==> config.mk <==
export PLATFORM = asap7
export DESIGN_NAME = uart_mmio
export DESIGN_NICKNAME = d
export VERILOG_FILES = /design/src/rtl/uart_mmio.sv
export SDC_FILE = /design/constraint.sdc
export NUM_CORES = 1
export LEC_CHECK = 0
export ABC_AREA = 1
export BUFFER_PORTS_ARGS = -buffer_cell BUFx4_ASAP7_75t_R
export CAP_MARGIN = 20
export CORE_MARGIN = 2.5
export CORE_UTILIZATION = 45
export CORNER = BC
export CTS_BUF_LIST = BUFx4_ASAP7_75t_R
export CTS_CLUSTER_SIZE = 25
export DETAILED_ROUTE_END_ITERATION = 8
export PLACE_DENSITY_LB_ADDON = 0.3
export SLEW_MARGIN = 5
export SYNTH_ARGS = -nofsm -noshare
export SYNTH_HDL_FRONTEND = slang
export SYNTH_SLANG_ARGS = --single-unit
==> constraint.sdc <==
# times in ps, capacitances in fF
create_clock -name clk -period 440 [get_ports clk]
set_input_delay 0 -clock clk [delete_from_list [all_inputs] [get_ports clk]]
set_output_delay 0 -clock clk [all_outputs]
set_load 1 [all_outputs]
==> src/rtl/uart_mmio.sv <==
// Memory-mapped UART on the data-memory port: STATUS/RXDATA/TXDATA registers with 1-cycle load latency.
// Define MMIO_RX_FIFO_EN to replace the single RX holding register with an RX_FIFO_DEPTH-entry FIFO.
module uart_mmio #(
    parameter int CLKS_PER_BIT  = 868,
    parameter int RX_FIFO_DEPTH = 8
) (
    input  logic        clk,
    input  logic        reset,
    input  logic [31:0] addr,
    input  logic [3:0]  we,
    input  logic        re,
    input  logic [31:0] wdata,
    output logic        hit,
    output logic [31:0] rdata,
    input  logic        serial_in,
    output logic        serial_out
);

    localparam int CNT_W = $clog2(CLKS_PER_BIT);
    localparam logic [CNT_W-1:0] BIT_LAST  = CNT_W'(CLKS_PER_BIT - 1);
    localparam logic [CNT_W-1:0] HALF_LAST = CNT_W'(CLKS_PER_BIT / 2 - 1);

    typedef enum logic [1:0] {S_IDLE, S_START, S_DATA, S_STOP} state_t;

    logic [1:0] offset;
    logic       rd_status, rd_rxdata, wr_txdata;
    logic       unused_bits;

    assign hit         = (addr[31:28] == 4'h8);
    assign offset      = addr[3:2];
    assign unused_bits = ^{addr[27:4], addr[1:0], we[3:1], wdata[31:8]};

    always_comb begin
        rd_status = hit & re & (offset == 2'd0);
        rd_rxdata = hit & re & (offset == 2'd1);
        wr_txdata = hit & we[0] & (offset == 2'd2);
    end

    state_t           tx_state_q, tx_state_d;
    logic [CNT_W-1:0] tx_cnt_q, tx_cnt_d;
    logic [2:0]       tx_bit_q, tx_bit_d;
    logic [7:0]       tx_shift_q, tx_shift_d;
    logic             serial_out_q, serial_out_d;
    logic             tx_ready_q, tx_ready_d;

    always_comb begin
        tx_state_d   = tx_state_q;
        tx_cnt_d     = tx_cnt_q;
        tx_bit_d     = tx_bit_q;
        tx_shift_d   = tx_shift_q;
        serial_out_d = serial_out_q;
        tx_ready_d   = tx_ready_q;
        case (tx_state_q)
            S_IDLE: begin
                if (wr_txdata && tx_ready_q) begin
                    tx_shift_d   = wdata[7:0];
                    serial_out_d = 1'b0;
                    tx_ready_d   = 1'b0;
                    tx_cnt_d     = '0;
                    tx_state_d   = S_START;
                end
            end
            S_START: begin
                if (tx_cnt_q == BIT_LAST) begin
                    tx_cnt_d     = '0;
                    tx_bit_d     = 3'd0;
                    serial_out_d = tx_shift_q[0];
                    tx_state_d   = S_DATA;
                end else begin
                    tx_cnt_d = tx_cnt_q + CNT_W'(1);
                end
            end
            S_DATA: begin
                if (tx_cnt_q == BIT_LAST) begin
                    tx_cnt_d = '0;
                    if (tx_bit_q == 3'd7) begin
                        serial_out_d = 1'b1;
                        tx_state_d   = S_STOP;
                    end else begin
                        tx_bit_d     = tx_bit_q + 3'd1;
                        tx_shift_d   = {1'b0, tx_shift_q[7:1]};
                        serial_out_d = tx_shift_q[1];
                    end
                end else begin
                    tx_cnt_d = tx_cnt_q + CNT_W'(1);
                end
            end
            S_STOP: begin
                if (tx_cnt_q == BIT_LAST) begin
                    tx_cnt_d   = '0;
                    tx_ready_d = 1'b1;
                    tx_state_d = S_IDLE;
                end else begin
                    tx_cnt_d = tx_cnt_q + CNT_W'(1);
                end
            end
            default: tx_state_d = S_IDLE;
        endcase
    end

    always_ff @(posedge clk) begin
        if (reset) begin
            tx_state_q   <= S_IDLE;
            tx_cnt_q     <= '0;
            tx_bit_q     <= '0;
            tx_shift_q   <= '0;
            serial_out_q <= 1'b1;
            tx_ready_q   <= 1'b1;
        end else begin
            tx_state_q   <= tx_state_d;
            tx_cnt_q     <= tx_cnt_d;
            tx_bit_q     <= tx_bit_d;
            tx_shift_q   <= tx_shift_d;
            serial_out_q <= serial_out_d;
            tx_ready_q   <= tx_ready_d;
        end
    end

    assign serial_out = serial_out_q;

    // serial_in is asynchronous; only rx_sync_q is used by the receiver.
    logic rx_meta_q, rx_sync_q;

    always_ff @(posedge clk) begin
        if (reset) begin
            rx_meta_q <= 1'b1;
            rx_sync_q <= 1'b1;
        end else begin
            rx_meta_q <= serial_in;
            rx_sync_q <= rx_meta_q;
        end
    end

    state_t           rx_state_q, rx_state_d;
    logic [CNT_W-1:0] rx_cnt_q, rx_cnt_d;
    logic [2:0]       rx_bit_q, rx_bit_d;
    logic [7:0]       rx_shift_q, rx_shift_d;
    logic             rx_deliver, ferr_set;

    always_comb begin
        rx_state_d = rx_state_q;
        rx_cnt_d   = rx_cnt_q;
        rx_bit_d   = rx_bit_q;
        rx_shift_d = rx_shift_q;
        rx_deliver = 1'b0;
        ferr_set   = 1'b0;
        case (rx_state_q)
            S_IDLE: begin
                if (!rx_sync_q) begin
                    rx_cnt_d   = '0;
                    rx_state_d = S_START;
                end
            end
            S_START: begin
                if (rx_cnt_q == HALF_LAST) begin
                    rx_cnt_d   = '0;
                    rx_bit_d   = 3'd0;
                    rx_state_d = rx_sync_q ? S_IDLE : S_DATA;
                end else begin
                    rx_cnt_d = rx_cnt_q + CNT_W'(1);
                end
            end
            S_DATA: begin
                if (rx_cnt_q == BIT_LAST) begin
                    rx_cnt_d   = '0;
                    rx_shift_d = {rx_sync_q, rx_shift_q[7:1]};
                    if (rx_bit_q == 3'd7) begin
                        rx_state_d = S_STOP;
                    end else begin
                        rx_bit_d = rx_bit_q + 3'd1;
                    end
                end else begin
                    rx_cnt_d = rx_cnt_q + CNT_W'(1);
                end
            end
            S_STOP: begin
                if (rx_cnt_q == BIT_LAST) begin
                    rx_cnt_d   = '0;
                    rx_state_d = S_IDLE;
                    rx_deliver = rx_sync_q;
                    ferr_set   = !rx_sync_q;
                end else begin
                    rx_cnt_d = rx_cnt_q + CNT_W'(1);
                end
            end
            default: rx_state_d = S_IDLE;
        endcase
    end

    always_ff @(posedge clk) begin
        if (reset) begin
            rx_state_q <= S_IDLE;
            rx_cnt_q   <= '0;
            rx_bit_q   <= '0;
            rx_shift_q <= '0;
        end else begin
            rx_state_q <= rx_state_d;
            rx_cnt_q   <= rx_cnt_d;
            rx_bit_q   <= rx_bit_d;
            rx_shift_q <= rx_shift_d;
        end
    end

    logic       rx_valid;
    logic [7:0] rx_head;
    logic       overrun_set;

`ifdef MMIO_RX_FIFO_EN
    localparam int PTR_W = $clog2(RX_FIFO_DEPTH);

    logic [7:0] fifo_q [RX_FIFO_DEPTH];
    logic [7:0] fifo_d [RX_FIFO_DEPTH];
    logic [PTR_W:0] wr_ptr_q, wr_ptr_d, rd_ptr_q, rd_ptr_d;
    logic fifo_empty, fifo_full, rx_pop;

    // Extra pointer bit distinguishes full (MSBs differ) from empty (all equal).
    assign fifo_empty = (wr_ptr_q == rd_ptr_q);
    assign fifo_full  = (wr_ptr_q[PTR_W] != rd_ptr_q[PTR_W]) &&
                        (wr_ptr_q[PTR_W-1:0] == rd_ptr_q[PTR_W-1:0]);
    assign rx_valid   = !fifo_empty;
    assign rx_head    = fifo_q[rd_ptr_q[PTR_W-1:0]];
    assign rx_pop     = rd_rxdata && !fifo_empty;

    always_comb begin
        fifo_d      = fifo_q;
        wr_ptr_d    = wr_ptr_q;
        rd_ptr_d    = rd_ptr_q;
        overrun_set = 1'b0;
        if (rx_pop) begin
            rd_ptr_d = rd_ptr_q + (PTR_W+1)'(1);
        end
        if (rx_deliver) begin
            if (!fifo_full || rx_pop) begin
                fifo_d[wr_ptr_q[PTR_W-1:0]] = rx_shift_q;
                wr_ptr_d = wr_ptr_q + (PTR_W+1)'(1);
            end else begin
                overrun_set = 1'b1;
            end
        end
    end

    always_ff @(posedge clk) begin
        if (reset) begin
            fifo_q   <= '{default: '0};
            wr_ptr_q <= '0;
            rd_ptr_q <= '0;
        end else begin
            fifo_q   <= fifo_d;
            wr_ptr_q <= wr_ptr_d;
            rd_ptr_q <= rd_ptr_d;
        end
    end
`else
    localparam int unused_fifo_depth = RX_FIFO_DEPTH;

    logic       rx_valid_q, rx_valid_d;
    logic [7:0] rx_byte_q, rx_byte_d;
    logic       rx_pop;

    assign rx_valid = rx_valid_q;
    assign rx_head  = rx_byte_q;
    assign rx_pop   = rd_rxdata && rx_valid_q;

    // A same-edge read frees the register, so the new byte is accepted.
    always_comb begin
        rx_valid_d  = rx_valid_q;
        rx_byte_d   = rx_byte_q;
        overrun_set = 1'b0;
        if (rx_pop) begin
            rx_valid_d = 1'b0;
        end
        if (rx_deliver) begin
            if (!rx_valid_q || rx_pop) begin
                rx_byte_d  = rx_shift_q;
                rx_valid_d = 1'b1;
            end else begin
                overrun_set = 1'b1;
            end
        end
    end

    always_ff @(posedge clk) begin
        if (reset) begin
            rx_valid_q <= 1'b0;
            rx_byte_q  <= '0;
        end else begin
            rx_valid_q <= rx_valid_d;
            rx_byte_q  <= rx_byte_d;
        end
    end
`endif

    logic        ferr_q, ferr_d, overrun_q, overrun_d;
    logic [31:0] rdata_q, rdata_d;

    always_comb begin
        ferr_d    = ferr_q;
        overrun_d = overrun_q;
        if (rd_status) begin
            ferr_d    = 1'b0;
            overrun_d = 1'b0;
        end
        if (ferr_set)    ferr_d    = 1'b1;
        if (overrun_set) overrun_d = 1'b1;

        rdata_d = '0;
        if (hit && re) begin
            case (offset)
                2'd0:    rdata_d = {28'b0, overrun_q, ferr_q, rx_valid, tx_ready_q};
                2'd1:    rdata_d = {24'b0, rx_head};
                default: rdata_d = '0;
            endcase
        end
    end

    always_ff @(posedge clk) begin
        if (reset) begin
            ferr_q    <= 1'b0;
            overrun_q <= 1'b0;
            rdata_q   <= '0;
        end else begin
            ferr_q    <= ferr_d;
            overrun_q <= overrun_d;
            rdata_q   <= rdata_d;
        end
    end

    assign rdata = rdata_q;

endmodule

==> metrics.md, run 1 <==
| Metric | Value |
|---|---|
| Status | `finished clean` |
| Post-synthesis average cell area | `0.122 µm²` |
| Type of the most critical hold path | `primary input to flop` |
| Number of DRC violations after detailed-routing iteration 0 | `40` |
| Fraction of registers with async set/reset | `0%` |
| Leading register cell type out of synthesis | `DFFHQNx1_ASAP7_75t_R` |
| Fill cell total of the finished layout | `slightly below 700` |
| Sw Share | `around two fifths` |
| Buffer levels on the longest clock path | `2` |
| Vias in the first global route | `3,635` |
| Least-Margin Pin Slew | `roughly 130 ps` |
| GRT Resource Usage Total | `under 10%` |
| Sequential element share of the synthesized area | `33.3%` |
| Horiz. Die Dim | `16.6 µm` |
| FF/Latch Area | `20.1 µm²` |
| Time the final worst path needs with I/O delays and setup | `roughly 220 ps` |
| M3 wire length | `roughly 460 µm` |
| Final-layout setup total negative slack | `0 ps` |
| Share of the clock period used by the worst path after layout | `50.6%` |
| DRT M2 WL | `between 400 and 500 µm` |
| Register share of total power | `between 40% and 50%` |
| Die ar. | `about 270 µm²` |
| Starting Density | `46.3%` |
| Total number of vias | `3,731` |
| Yosys warning total | `1` |
| Data arrival time of the critical path | `approximately 260 ps` |
| Maximum vdd drop | `around 0.0024 V` |
| Int Pwr | `around 0.39 mW` |
| Residual DRC count | `0` |
| Average via count per standard cell | `roughly 6.0` |
| Worst hold slack | `~5.1 ps` |
| Total power density per cell area | `approximately 9500 nW/µm²` |
| Sort of element at the end of the critical path | `flop` |
| Placed cell count | `between 500 and 600` |
| Clock tree from TritonCTS | `built` |
| Pin count of the biggest net entering global routing | `26` |
| Post-place instance area | `roughly 63 µm²` |
| Area growth syn-to-layout | `9.83%` |
| Root buffer selected by CTS | `BUFx4_ASAP7_75t_R` |
| Area leader, netlist | `DFFHQNx1_ASAP7_75t_R` |
| Fraction of synthesized cell area taken by the top area cell type | `between 30% and 40%` |
| Net switching component of the power | `0.246 mW` |
| Start-to-end type of the worst setup path | `flop to flop` |
| Multi-input logic area | `~33 µm²` |
| Fraction of power consumed by the clock network | `a little over a fifth` |
| Final setup violation count | `0` |
| WL M4 | `47 µm` |
| Clock buffer count from CTS | `9` |
| Number of max-capacitance violations reported | `0` |
| Kind of launch point of the worst setup path | `flop` |
| Netlist area before placement | `60.3 µm²` |
| Total number of nets in the final design | `slightly above 600` |
| Detail Placement HPWL | `a little under 800 µm` |
| Clock Latency Late Sink | `47 ps` |
| N_diodes | `0` |
| Yosys reg bits | `slightly below 70` |
| Count of boundary I/O pins | `between 100 and 150` |
| Placement row count | `42` |
| Fraction of final layout cells sized beyond drive strength 1 | `between 20% and 30%` |
| Post-route clock skew | `between 3 and 4 ps` |
| Number of port buffers | `28` |
| Leading post-synthesis cells by instance count | `INVx1_ASAP7_75t_R (75), DFFHQNx1_ASAP7_75t_R (69), NAND2x1_ASAP7_75t_R (43), NOR2x1_ASAP7_75t_R (43), OAI21x1_ASAP7_75t_R (40)` |
| Clock-pin transition on the worst setup and hold timing paths | `15 ps` |
| Post-route antenna net violation count | `0` |
| Core Area | `around 130 µm²` |
| Tightest slew margin relative to the limit | `59.7%` |
| Unrepaired setup endpoints after global routing | `no` |
| Most repeated cell in the gate-level netlist after synthesis | `INVx1_ASAP7_75t_R` |
| Wire length of the first global-routing pass | `1670 µm` |
| Die height | `~17 µm` |
| Cells after synthesis | `around 500` |
| Fmax achieved | `~4500 MHz` |
| Hold Fails Final Rpt | `0` |
| Routed length per instance | `roughly 1.6 µm` |
| Number of slew-limit violations in the final report | `0` |
| Logic pwr share | `about a third` |
| Summed area of non-filler cells in the final layout | `66.3 µm²` |
| Highest fanout seen on the critical path | `10` |
| Uppermost layer routed | `M5` |
| Req. time, crit path | `~480 ps` |
| Standby leakage power | `roughly 40 nW` |
| Depth of the CTS H-tree | `3` |
| Final wirelength | `roughly 980 µm` |
| Last weighted congestion value of the routability-driven placer | `between 0.5 and 0.6` |
| Count of non-filler cells in the finished layout | `around 630` |
| GRT overflow | `0` |
| Clk sink count | `roughly 70` |
| Top cells by area, synth | `DFFHQNx1_ASAP7_75t_R (33%), OAI21x1_ASAP7_75t_R (7.7%), AOI21x1_ASAP7_75t_R (7.5%)` |
| First-pass iteration count of the detailed router | `3` |
| Finished Core Util | `between 50% and 60%` |
| Library cells used by synthesis | `37` |
[power groups by stage]
stage                     Clock (mW)  Sequential (mW)  Combinational (mW)
final                          0.137            0.276               0.220
after global routing           0.147            0.277               0.231
after CTS                      0.140            0.276               0.221
after detailed placement           0            0.284               0.217
after global placement             0            0.284               0.214
after floorplan                    0            0.280               0.208
[worst max-delay path, cell delays in order, from the launching register on]
cell,delay (ps)
DFFHQNx1_ASAP7_75t_R,64
INVx3_ASAP7_75t_R,20
NOR2x2_ASAP7_75t_R,15
OA21x2_ASAP7_75t_R,21
AOI21x1_ASAP7_75t_R,43
INVx4_ASAP7_75t_R,24
NAND3x1_ASAP7_75t_R,16
AOI21x1_ASAP7_75t_R,8
[layout make-up]
class	count	share of cell area (%)
clock buffer	10	1.54
clock inverter	4	0.352
inverter	86	6.12
multi-input combinational	300	49.6
sequential	69	30.4
tap	84	3.70
tie	24	1.58
timing repair buffer	50	6.75
[what timing repair did]
item                                   in CTS  in global routing
hold buffers                               21                  0
setup buffers                               0                  0
endpoints found under the hold margin      27                  0
gates resized for setup                     0                  0
setup endpoints to repair                   0                  0
[placed cells by master, fill, tap and decap left out, drive strengths merged, types with 14 or more instances in the layout]
master / n
OA21: 14
OAI21: 40
INV: 90
AO21: 18
AND2: 16
NOR2: 50
AND3: 28
DFFHQN: 69
TIELO: 24
BUF: 60
AOI21: 39
NAND3: 25
NAND2: 47
[path summary, 6_finish.rpt]
path / from / cells past startpoint / endpoint / slack [ps]
setup reg to reg: tx_state_q[0] / 7 / tx_shift_q[2] / 217
hold / removal: reset / 5 / tx_shift_q[7] / 5
setup / recovery: tx_state_q[0] / 7 / tx_shift_q[2] / 217
hold reg to reg: rx_meta_q / 1 / rx_sync_q / 31
[flip-flops by register name, summed over array words and instances (netlist names), 3 cells and up]
register / cells
rdata: 8
rx_shift_q: 8
rx_cnt_q: 10
rx_byte_q: 8
tx_cnt_q: 10
rx_bit_q: 3
tx_bit_q: 3
tx_shift_q: 8
[logic make-up after synthesis]
family / after synthesis / share of synthesized area (%)
buffers and inverters: 123 / 12.1
AO/OA/AOI/OAI: 116 / 21.4
other: 1 / 0.0725
flip-flops: 69 / 33.3
AND/OR/NAND/NOR: 178 / 31.5
XOR/XNOR: 6 / 1.59
[stage by stage]
stage	worst slack (ps)	power (mW)
2_1_floorplan	261	0.489
3_3_place_gp	217	0.499
3_5_place_dp	215	0.501
4_1_cts	219	0.637
5_1_grt	212	0.654
6_report	217	0.633
[metal layers]
| layer | track usage (%) | vias to the layer above |
|---|---|---|
| M7 | 0 | - |
| M5 | 1.46 | 0 |
| M1 | - | 1613 |
| M4 | 1.32 | 31 |
| M2 | 10.4 | 1971 |
| M6 | 0 | 0 |
| M3 | 8.65 | 116 |
Power figures use the tool's default switching activity.
==> run 2, diff against run 1 <==
Settings changed: ABC_AREA 1 to 0.
Clock period 440 ps to 230 ps, I/O delays scaled along.
==> run 2 against run 1 <==
Compared with the run above: combinational power down 58%; die area is 9.1% lower; critical path depth decreased by 1; critical path type unchanged; largest cell class unchanged; highest routed layer unchanged.
==> metrics.md, run 2 <==
| Metric | Value |
|---|---|
| Status | `finished clean` |
| Depth of the worst hold-timing path | `5` |
| Average via count per standard cell | `~6.4` |
| Critical-path cell list | `OR4x1 > OR5x1 > AND3x1 > OR2x2 > AO32x1 > BUFx2` |
| Post-route antenna net violation count | `0` |
| FF/Latch Area | `a little over 20 µm²` |
| Tightest slew margin relative to the limit | `68.9%` |
| Root buffer selected by CTS | `BUFx4_ASAP7_75t_R` |
| Kind of launch point of the worst setup path | `flop` |
| Sequential element share of the synthesized area | `about two fifths` |
| Clk sink count | `between 60 and 70` |
| WL M4 | `approximately 72 µm` |
| Fmax achieved | `around 4700 MHz` |
| Buffers inserted during post-CTS setup optimization | `0` |
| Number of port buffers | `28` |
| Time the final worst path needs with I/O delays and setup | `between 200 and 250 ps` |
| Die ar. | `250 µm²` |
| Start-to-end type of the worst setup path | `flop to flop` |
| Data arrival time of the critical path | `approximately 260 ps` |
| Multi-input logic area | `approximately 27 µm²` |
| Core Area | `roughly 110 µm²` |
| Buffer levels on the longest clock path | `2` |
| Most frequent standard cell in the layout excluding fill and tap cells | `DFFHQNx1_ASAP7_75t_R` |
| GRT overflow | `0` |
| Commonest cells after routing, fill and taps aside | `DFFHQNx1_ASAP7_75t_R (69), INVx1_ASAP7_75t_R (52), BUFx4_ASAP7_75t_R (37)` |
| Post-synthesis average cell area | `around 0.13 µm²` |
| Library cells used by synthesis | `34` |
| GRT Resource Usage Total | `4.45%` |
| Worst hold slack | `1.28 ps` |
| Worst path max stage delay | `approximately 50 ps` |
| Sort of element at the end of the critical path | `flop` |
| Pin count of the biggest net entering global routing | `27` |
| Unrepaired setup endpoints after global routing | `no` |
| Post-route clock skew | `3.73 ps` |
| Placement row count | `39` |
| Number of max-capacitance violations reported | `0` |
| Summed area of non-filler cells in the final layout | `a little under 60 µm²` |
| Horiz. Die Dim | `between 15 and 20 µm` |
| Wire length of the first global-routing pass | `~1500 µm` |
| Type of the most critical hold path | `primary input to flop` |
| Number of slew-limit violations in the final report | `0` |
| N_diodes | `0` |
| Req. time, crit path | `274 ps` |
| Die height | `between 15 and 20 µm` |
| Top cells by area, synth | `DFFHQNx1_ASAP7_75t_R (38%), OA21x2_ASAP7_75t_R (6.6%), NAND2x1_ASAP7_75t_R (5.5%)` |
| Leading register cell type out of synthesis | `DFFHQNx1_ASAP7_75t_R` |
| Standby leakage power | `around 36 nW` |
| Netlist area before placement | `approximately 53 µm²` |
| Clock tree from TritonCTS | `built` |
| Fill cell total of the finished layout | `approximately 580` |
| Master of the slowest instance on the critical path | `DFFHQNx1_ASAP7_75t_R` |
| Hold Fails Final Rpt | `0` |
| First-pass iteration count of the detailed router | `2` |
| Area growth syn-to-layout | `11.7%` |
| Detail Placement HPWL | `between 600 and 700 µm` |
| Leading registers by flop count | `rx_cnt_q (10), tx_cnt_q (10)` |
| Placed cell count | `around 510` |
| Total number of vias | `approximately 3,400` |
| Vias in the first global route | `around 3,200` |
| Post-CTS Resized | `0` |
| Clock buffer count from CTS | `9` |
| Cells after synthesis | `around 400` |
| Leading post-synthesis cells by instance count | `DFFHQNx1_ASAP7_75t_R (69), INVx1_ASAP7_75t_R (52), BUFx2_ASAP7_75t_R (35), OA21x2_ASAP7_75t_R (34), NAND2x1_ASAP7_75t_R (33)` |
| Highest fanout seen on the critical path | `9` |
| Fraction of final layout cells sized beyond drive strength 1 | `between 30% and 40%` |
| Clock-pin transition on the worst setup and hold timing paths | `~17 ps` |
| Total number of nets in the final design | `roughly 530` |
| Yosys reg bits | `69` |
| Maximum vdd drop | `between 0.005 and 0.006 V` |
| Final setup violation count | `0` |
| Uppermost layer routed | `M5` |
| Number of DRC violations after detailed-routing iteration 0 | `45` |
| Clock Latency Late Sink | `roughly 47 ps` |
| Fraction of synthesized cell area taken by the top area cell type | `roughly two fifths` |
| Count of boundary I/O pins | `roughly 110` |
| Count of non-filler cells in the finished layout | `about 540` |
| Share of the clock period used by the worst path after layout | `approximately nine tenths` |
| Starting Density | `between 40% and 50%` |
| Residual DRC count | `0` |
| Final-layout setup total negative slack | `0 ps` |
| M3 wire length | `395 µm` |
| Yosys warning total | `1` |
| DRT M2 WL | `between 400 and 500 µm` |
| Most repeated cell in the gate-level netlist after synthesis | `DFFHQNx1_ASAP7_75t_R` |
| Depth of the CTS H-tree | `3` |
| Routed length per instance | `1.68 µm` |
| Post-place instance area | `between 50 and 60 µm²` |
| Fraction of registers with async set/reset | `0%` |
| Least-Margin Pin Slew | `between 90 and 100 ps` |
| Area leader, netlist | `DFFHQNx1_ASAP7_75t_R` |
| Last weighted congestion value of the routability-driven placer | `0.539` |
| Total power density per cell area | `around 14,000 nW/µm²` |
| Final wirelength | `~910 µm` |
| Worst Reg-to-Reg Cells | `6` |
## run 2: cell count changes after synthesis, moves of 9 or more
cell	delta
NAND3x1_ASAP7_75t_R	-22
AOI211x1_ASAP7_75t_R	+15
OR3x1_ASAP7_75t_R	+14
OR2x2_ASAP7_75t_R	+9
OR4x1_ASAP7_75t_R	+11
INVx1_ASAP7_75t_R	-23
NOR2x1_ASAP7_75t_R	-31
AOI21x1_ASAP7_75t_R	-30
OA211x2_ASAP7_75t_R	+17
NAND2x1_ASAP7_75t_R	-10
OA21x2_ASAP7_75t_R	+20
OAI21x1_ASAP7_75t_R	-29
## run 2: final cells by class
class / instances / share of cell area [%]
Tie cell: 24 / 1.79
Multi-Input combinational cell: 247 / 45.6
Clock inverter: 6 / 0.820
Tap cell: 78 / 3.88
Timing Repair Buffer: 53 / 8.20
Inverter: 52 / 3.88
Clock buffer: 9 / 1.57
Sequential cell: 69 / 34.3
## run 2: layer usage
metal  vias up  GRT usage, %
M1        1450             -
M7           -             0
M3         139          7.67
M2        1802          10.7
M4          30          1.58
M6           0             0
M5           0          1.85
## run 2: worst paths after layout
check	to	slack, ps	startpoint
setup / recovery	tx_shift_q[7]	19	tx_cnt_q[8]
hold / removal	tx_shift_q[6]	1	wdata[6]
setup reg to reg	tx_shift_q[7]	19	tx_cnt_q[8]
hold reg to reg	rx_sync_q	30	rx_meta_q
## run 2: repair_timing
action	4_1_cts	5_1_grt
hold buffers	16	0
hold endpoints to repair	29	0
endpoints found under the setup margin	0	0
## run 2: power breakdown
group,switching [mW],internal (mW),total [mW],leakage [nW]
clock network,0.173,0.108,0.281,1.03
logic,0.0477,0.0442,0.0920,23.6
registers,0.00761,0.458,0.466,11.2
## run 2: kinds of logic after synthesis
group | Yosys count | synth area share [%]
buffers and inverters | 93 | 10.7
flip-flops | 69 | 38.3
AND/OR/NAND/NOR | 132 | 23.7
other | 1 | 0.0832
AO/OA/AOI/OAI | 108 | 25.1
XOR/XNOR | 7 | 2.14
## run 2: through the flow
step,setup WS (ps),util (%),total power [mW]
after floorplan,31.2,-,0.559
after global placement,24.1,49.6,0.568
after detailed placement,22.9,49.6,0.569
after CTS,19.7,51.8,0.844
after global routing,14.5,51.8,0.860
final,18.6,51.8,0.838
## run 2: worst max-delay path, delay by kind of cell (launching register included)
kind,cells,cell delay [ps]
buffers and inverters,1,13
and+or+nand+nor,4,124
AOI/OAI and AO/OA,1,21
DFF,1,50
==> run 3, diff against run 2 <==
Settings changed: PLACE_DENSITY_LB_ADDON 0.3 to 0.25.
==> run 3 against run 2 <==
Compared with the run above: non-clock buffer count rose by 4; register-to-register slack is essentially flat; core utilization up 0.39 points; die area did not move; clock power rose by 7.1%; combinational power decreased by 0.9%; routed wire length grew 2.3%; sequential power hardly changed; final cell count increased by 0.93%; power up 2.4%; clock skew decreased by 0.68 ps; critical path type unchanged; largest power group unchanged.
==> metrics.md, run 3 (synthesis results as in run 2) <==
| Metric | Value |
|---|---|
| Status | `finished clean` |
| Number of slew-limit violations in the final report | `0` |
| Post-CTS Resized | `0` |
| GRT overflow | `0` |
| Commonest cells after routing, fill and taps aside | `DFFHQNx1_ASAP7_75t_R (69), INVx1_ASAP7_75t_R (52), BUFx4_ASAP7_75t_R (37)` |
| Leading registers by flop count | `rx_cnt_q (10), tx_cnt_q (10)` |
| Die ar. | `250 µm²` |
| Final wirelength | `approximately 930 µm` |
| Core Area | `between 100 and 150 µm²` |
| N_diodes | `0` |
| Data arrival time of the critical path | `approximately 260 ps` |
| Fill cell total of the finished layout | `about 610` |
| Clock buffer count from CTS | `9` |
| Placement row count | `39` |
| Post-route antenna net violation count | `0` |
| Unrepaired setup endpoints after global routing | `no` |
| Average via count per standard cell | `roughly 6.3` |
| Req. time, crit path | `275 ps` |
| Routed length per instance | `around 1.7 µm` |
| Final setup violation count | `0` |
| Total power density per cell area | `roughly 15,000 nW/µm²` |
| Number of DRC violations after detailed-routing iteration 0 | `67` |
| Depth of the CTS H-tree | `3` |
| Wire length of the first global-routing pass | `1510 µm` |
| Last weighted congestion value of the routability-driven placer | `between 0.5 and 0.6` |
| Time the final worst path needs with I/O delays and setup | `212 ps` |
| Overall power of the completed layout | `between 0.8 and 0.9 mW` |
| Highest fanout seen on the critical path | `9` |
| Standby leakage power | `36.2 nW` |
| Most frequent standard cell in the layout excluding fill and tap cells | `DFFHQNx1_ASAP7_75t_R` |
| Root buffer selected by CTS | `BUFx4_ASAP7_75t_R` |
| Number of port buffers | `28` |
| Hold Fails Final Rpt | `0` |
| Finished Core Util | `around 52%` |
| Buffers inserted during post-CTS setup optimization | `0` |
| First-pass iteration count of the detailed router | `3` |
| Detail Placement HPWL | `around 690 µm` |
| Post-route clock skew | `a little over 3 ps` |
| Fraction of final layout cells sized beyond drive strength 1 | `34.8%` |
| Start-to-end type of the worst setup path | `flop to flop` |
| Buffer levels on the longest clock path | `2` |
| Tightest slew margin relative to the limit | `~71%` |
| Kind of launch point of the worst setup path | `flop` |
| Vias in the first global route | `3,248` |
| Share of the clock period used by the worst path after layout | `approximately 92%` |
| Clock-pin transition on the worst setup and hold timing paths | `between 15 and 20 ps` |
| Maximum vdd drop | `around 0.0059 V` |
| Starting Density | `a little under half` |
| Total number of nets in the final design | `roughly 530` |
| Residual DRC count | `0` |
| Pin count of the biggest net entering global routing | `27` |
| Clock Latency Late Sink | `~47 ps` |
| Quantity of hold-fixing buffers added after cts | `19` |
| Least-Margin Pin Slew | `around 93 ps` |
| GRT Resource Usage Total | `around 4.5%` |
| Number of max-capacitance violations reported | `0` |
| Area growth syn-to-layout | `12.5%` |
| Clk sink count | `69` |
| Count of boundary I/O pins | `roughly 110` |
| Final-layout setup total negative slack | `0 ps` |
| Die height | `between 15 and 20 µm` |
| Clock tree from TritonCTS | `built` |
| Type of the most critical hold path | `primary input to flop` |
| Total number of vias | `roughly 3,400` |
| Fmax achieved | `between 4000 and 5000 MHz` |
| Sort of element at the end of the critical path | `flop` |
| Horiz. Die Dim | `between 15 and 20 µm` |
run 3: critical path: stages, from the launching register on:
cell	delay (ps)
DFFHQNx1_ASAP7_75t_R	50
OR4x1_ASAP7_75t_R	31
OR5x1_ASAP7_75t_R	37
AND3x1_ASAP7_75t_R	33
OR2x2_ASAP7_75t_R	23
AO32x1_ASAP7_75t_R	21
BUFx2_ASAP7_75t_R	13
run 3: final timing paths:
kind                     from            end  slack, ps  cells after the start
setup / recovery  tx_cnt_q[5]  tx_shift_q[7]         18                      6
setup reg to reg  tx_cnt_q[5]  tx_shift_q[7]         18                      6
hold reg to reg     rx_meta_q      rx_sync_q         31                      1
hold / removal       wdata[6]  tx_shift_q[6]          2                      5
run 3: stage by stage:
step                cells  setup WS [ps]  hold slack [ps]  cell area [µm²]
CTS                   542           19.7           0.0890             59.0
finish                543           18.0             1.66             59.1
detailed placement    507           22.4             21.9             56.1
global route          543           14.0            0.322             59.1
global placement      507           23.1             21.9             56.1
floorplan             433           31.2             4.55             53.6
run 3: report_power, final:
part	total, mW	switching [mW]	leakage (nW)	internal (mW)
Clock	0.301	0.187	1.16	0.114
Combinational	0.0912	0.0468	23.8	0.0444
Sequential	0.466	0.00884	11.2	0.458
Total	0.858	0.243	36.2	0.616
run 3: cell type report:
cell class                 count  area [µm²]  share of cell area, %
clock buffer                   9       0.919                   1.55
clock inverter                 7       0.627                   1.06
inverter                      52        2.27                   3.85
multi-input combinational    247        26.7                   45.2
sequential                    69        20.1                   34.0
tap                           78        2.27                   3.85
tie                           24        1.05                   1.78
timing repair buffer          57        5.10                   8.63
run 3: per-layer routing:
metal | wire [µm] | GRT usage, %
M6 | 0 | 0
M2 | 415 | 10.8
M4 | 69 | 1.52
M5 | 40 | 1.91
M7 | 0 | 0
M3 | 400 | 8.06
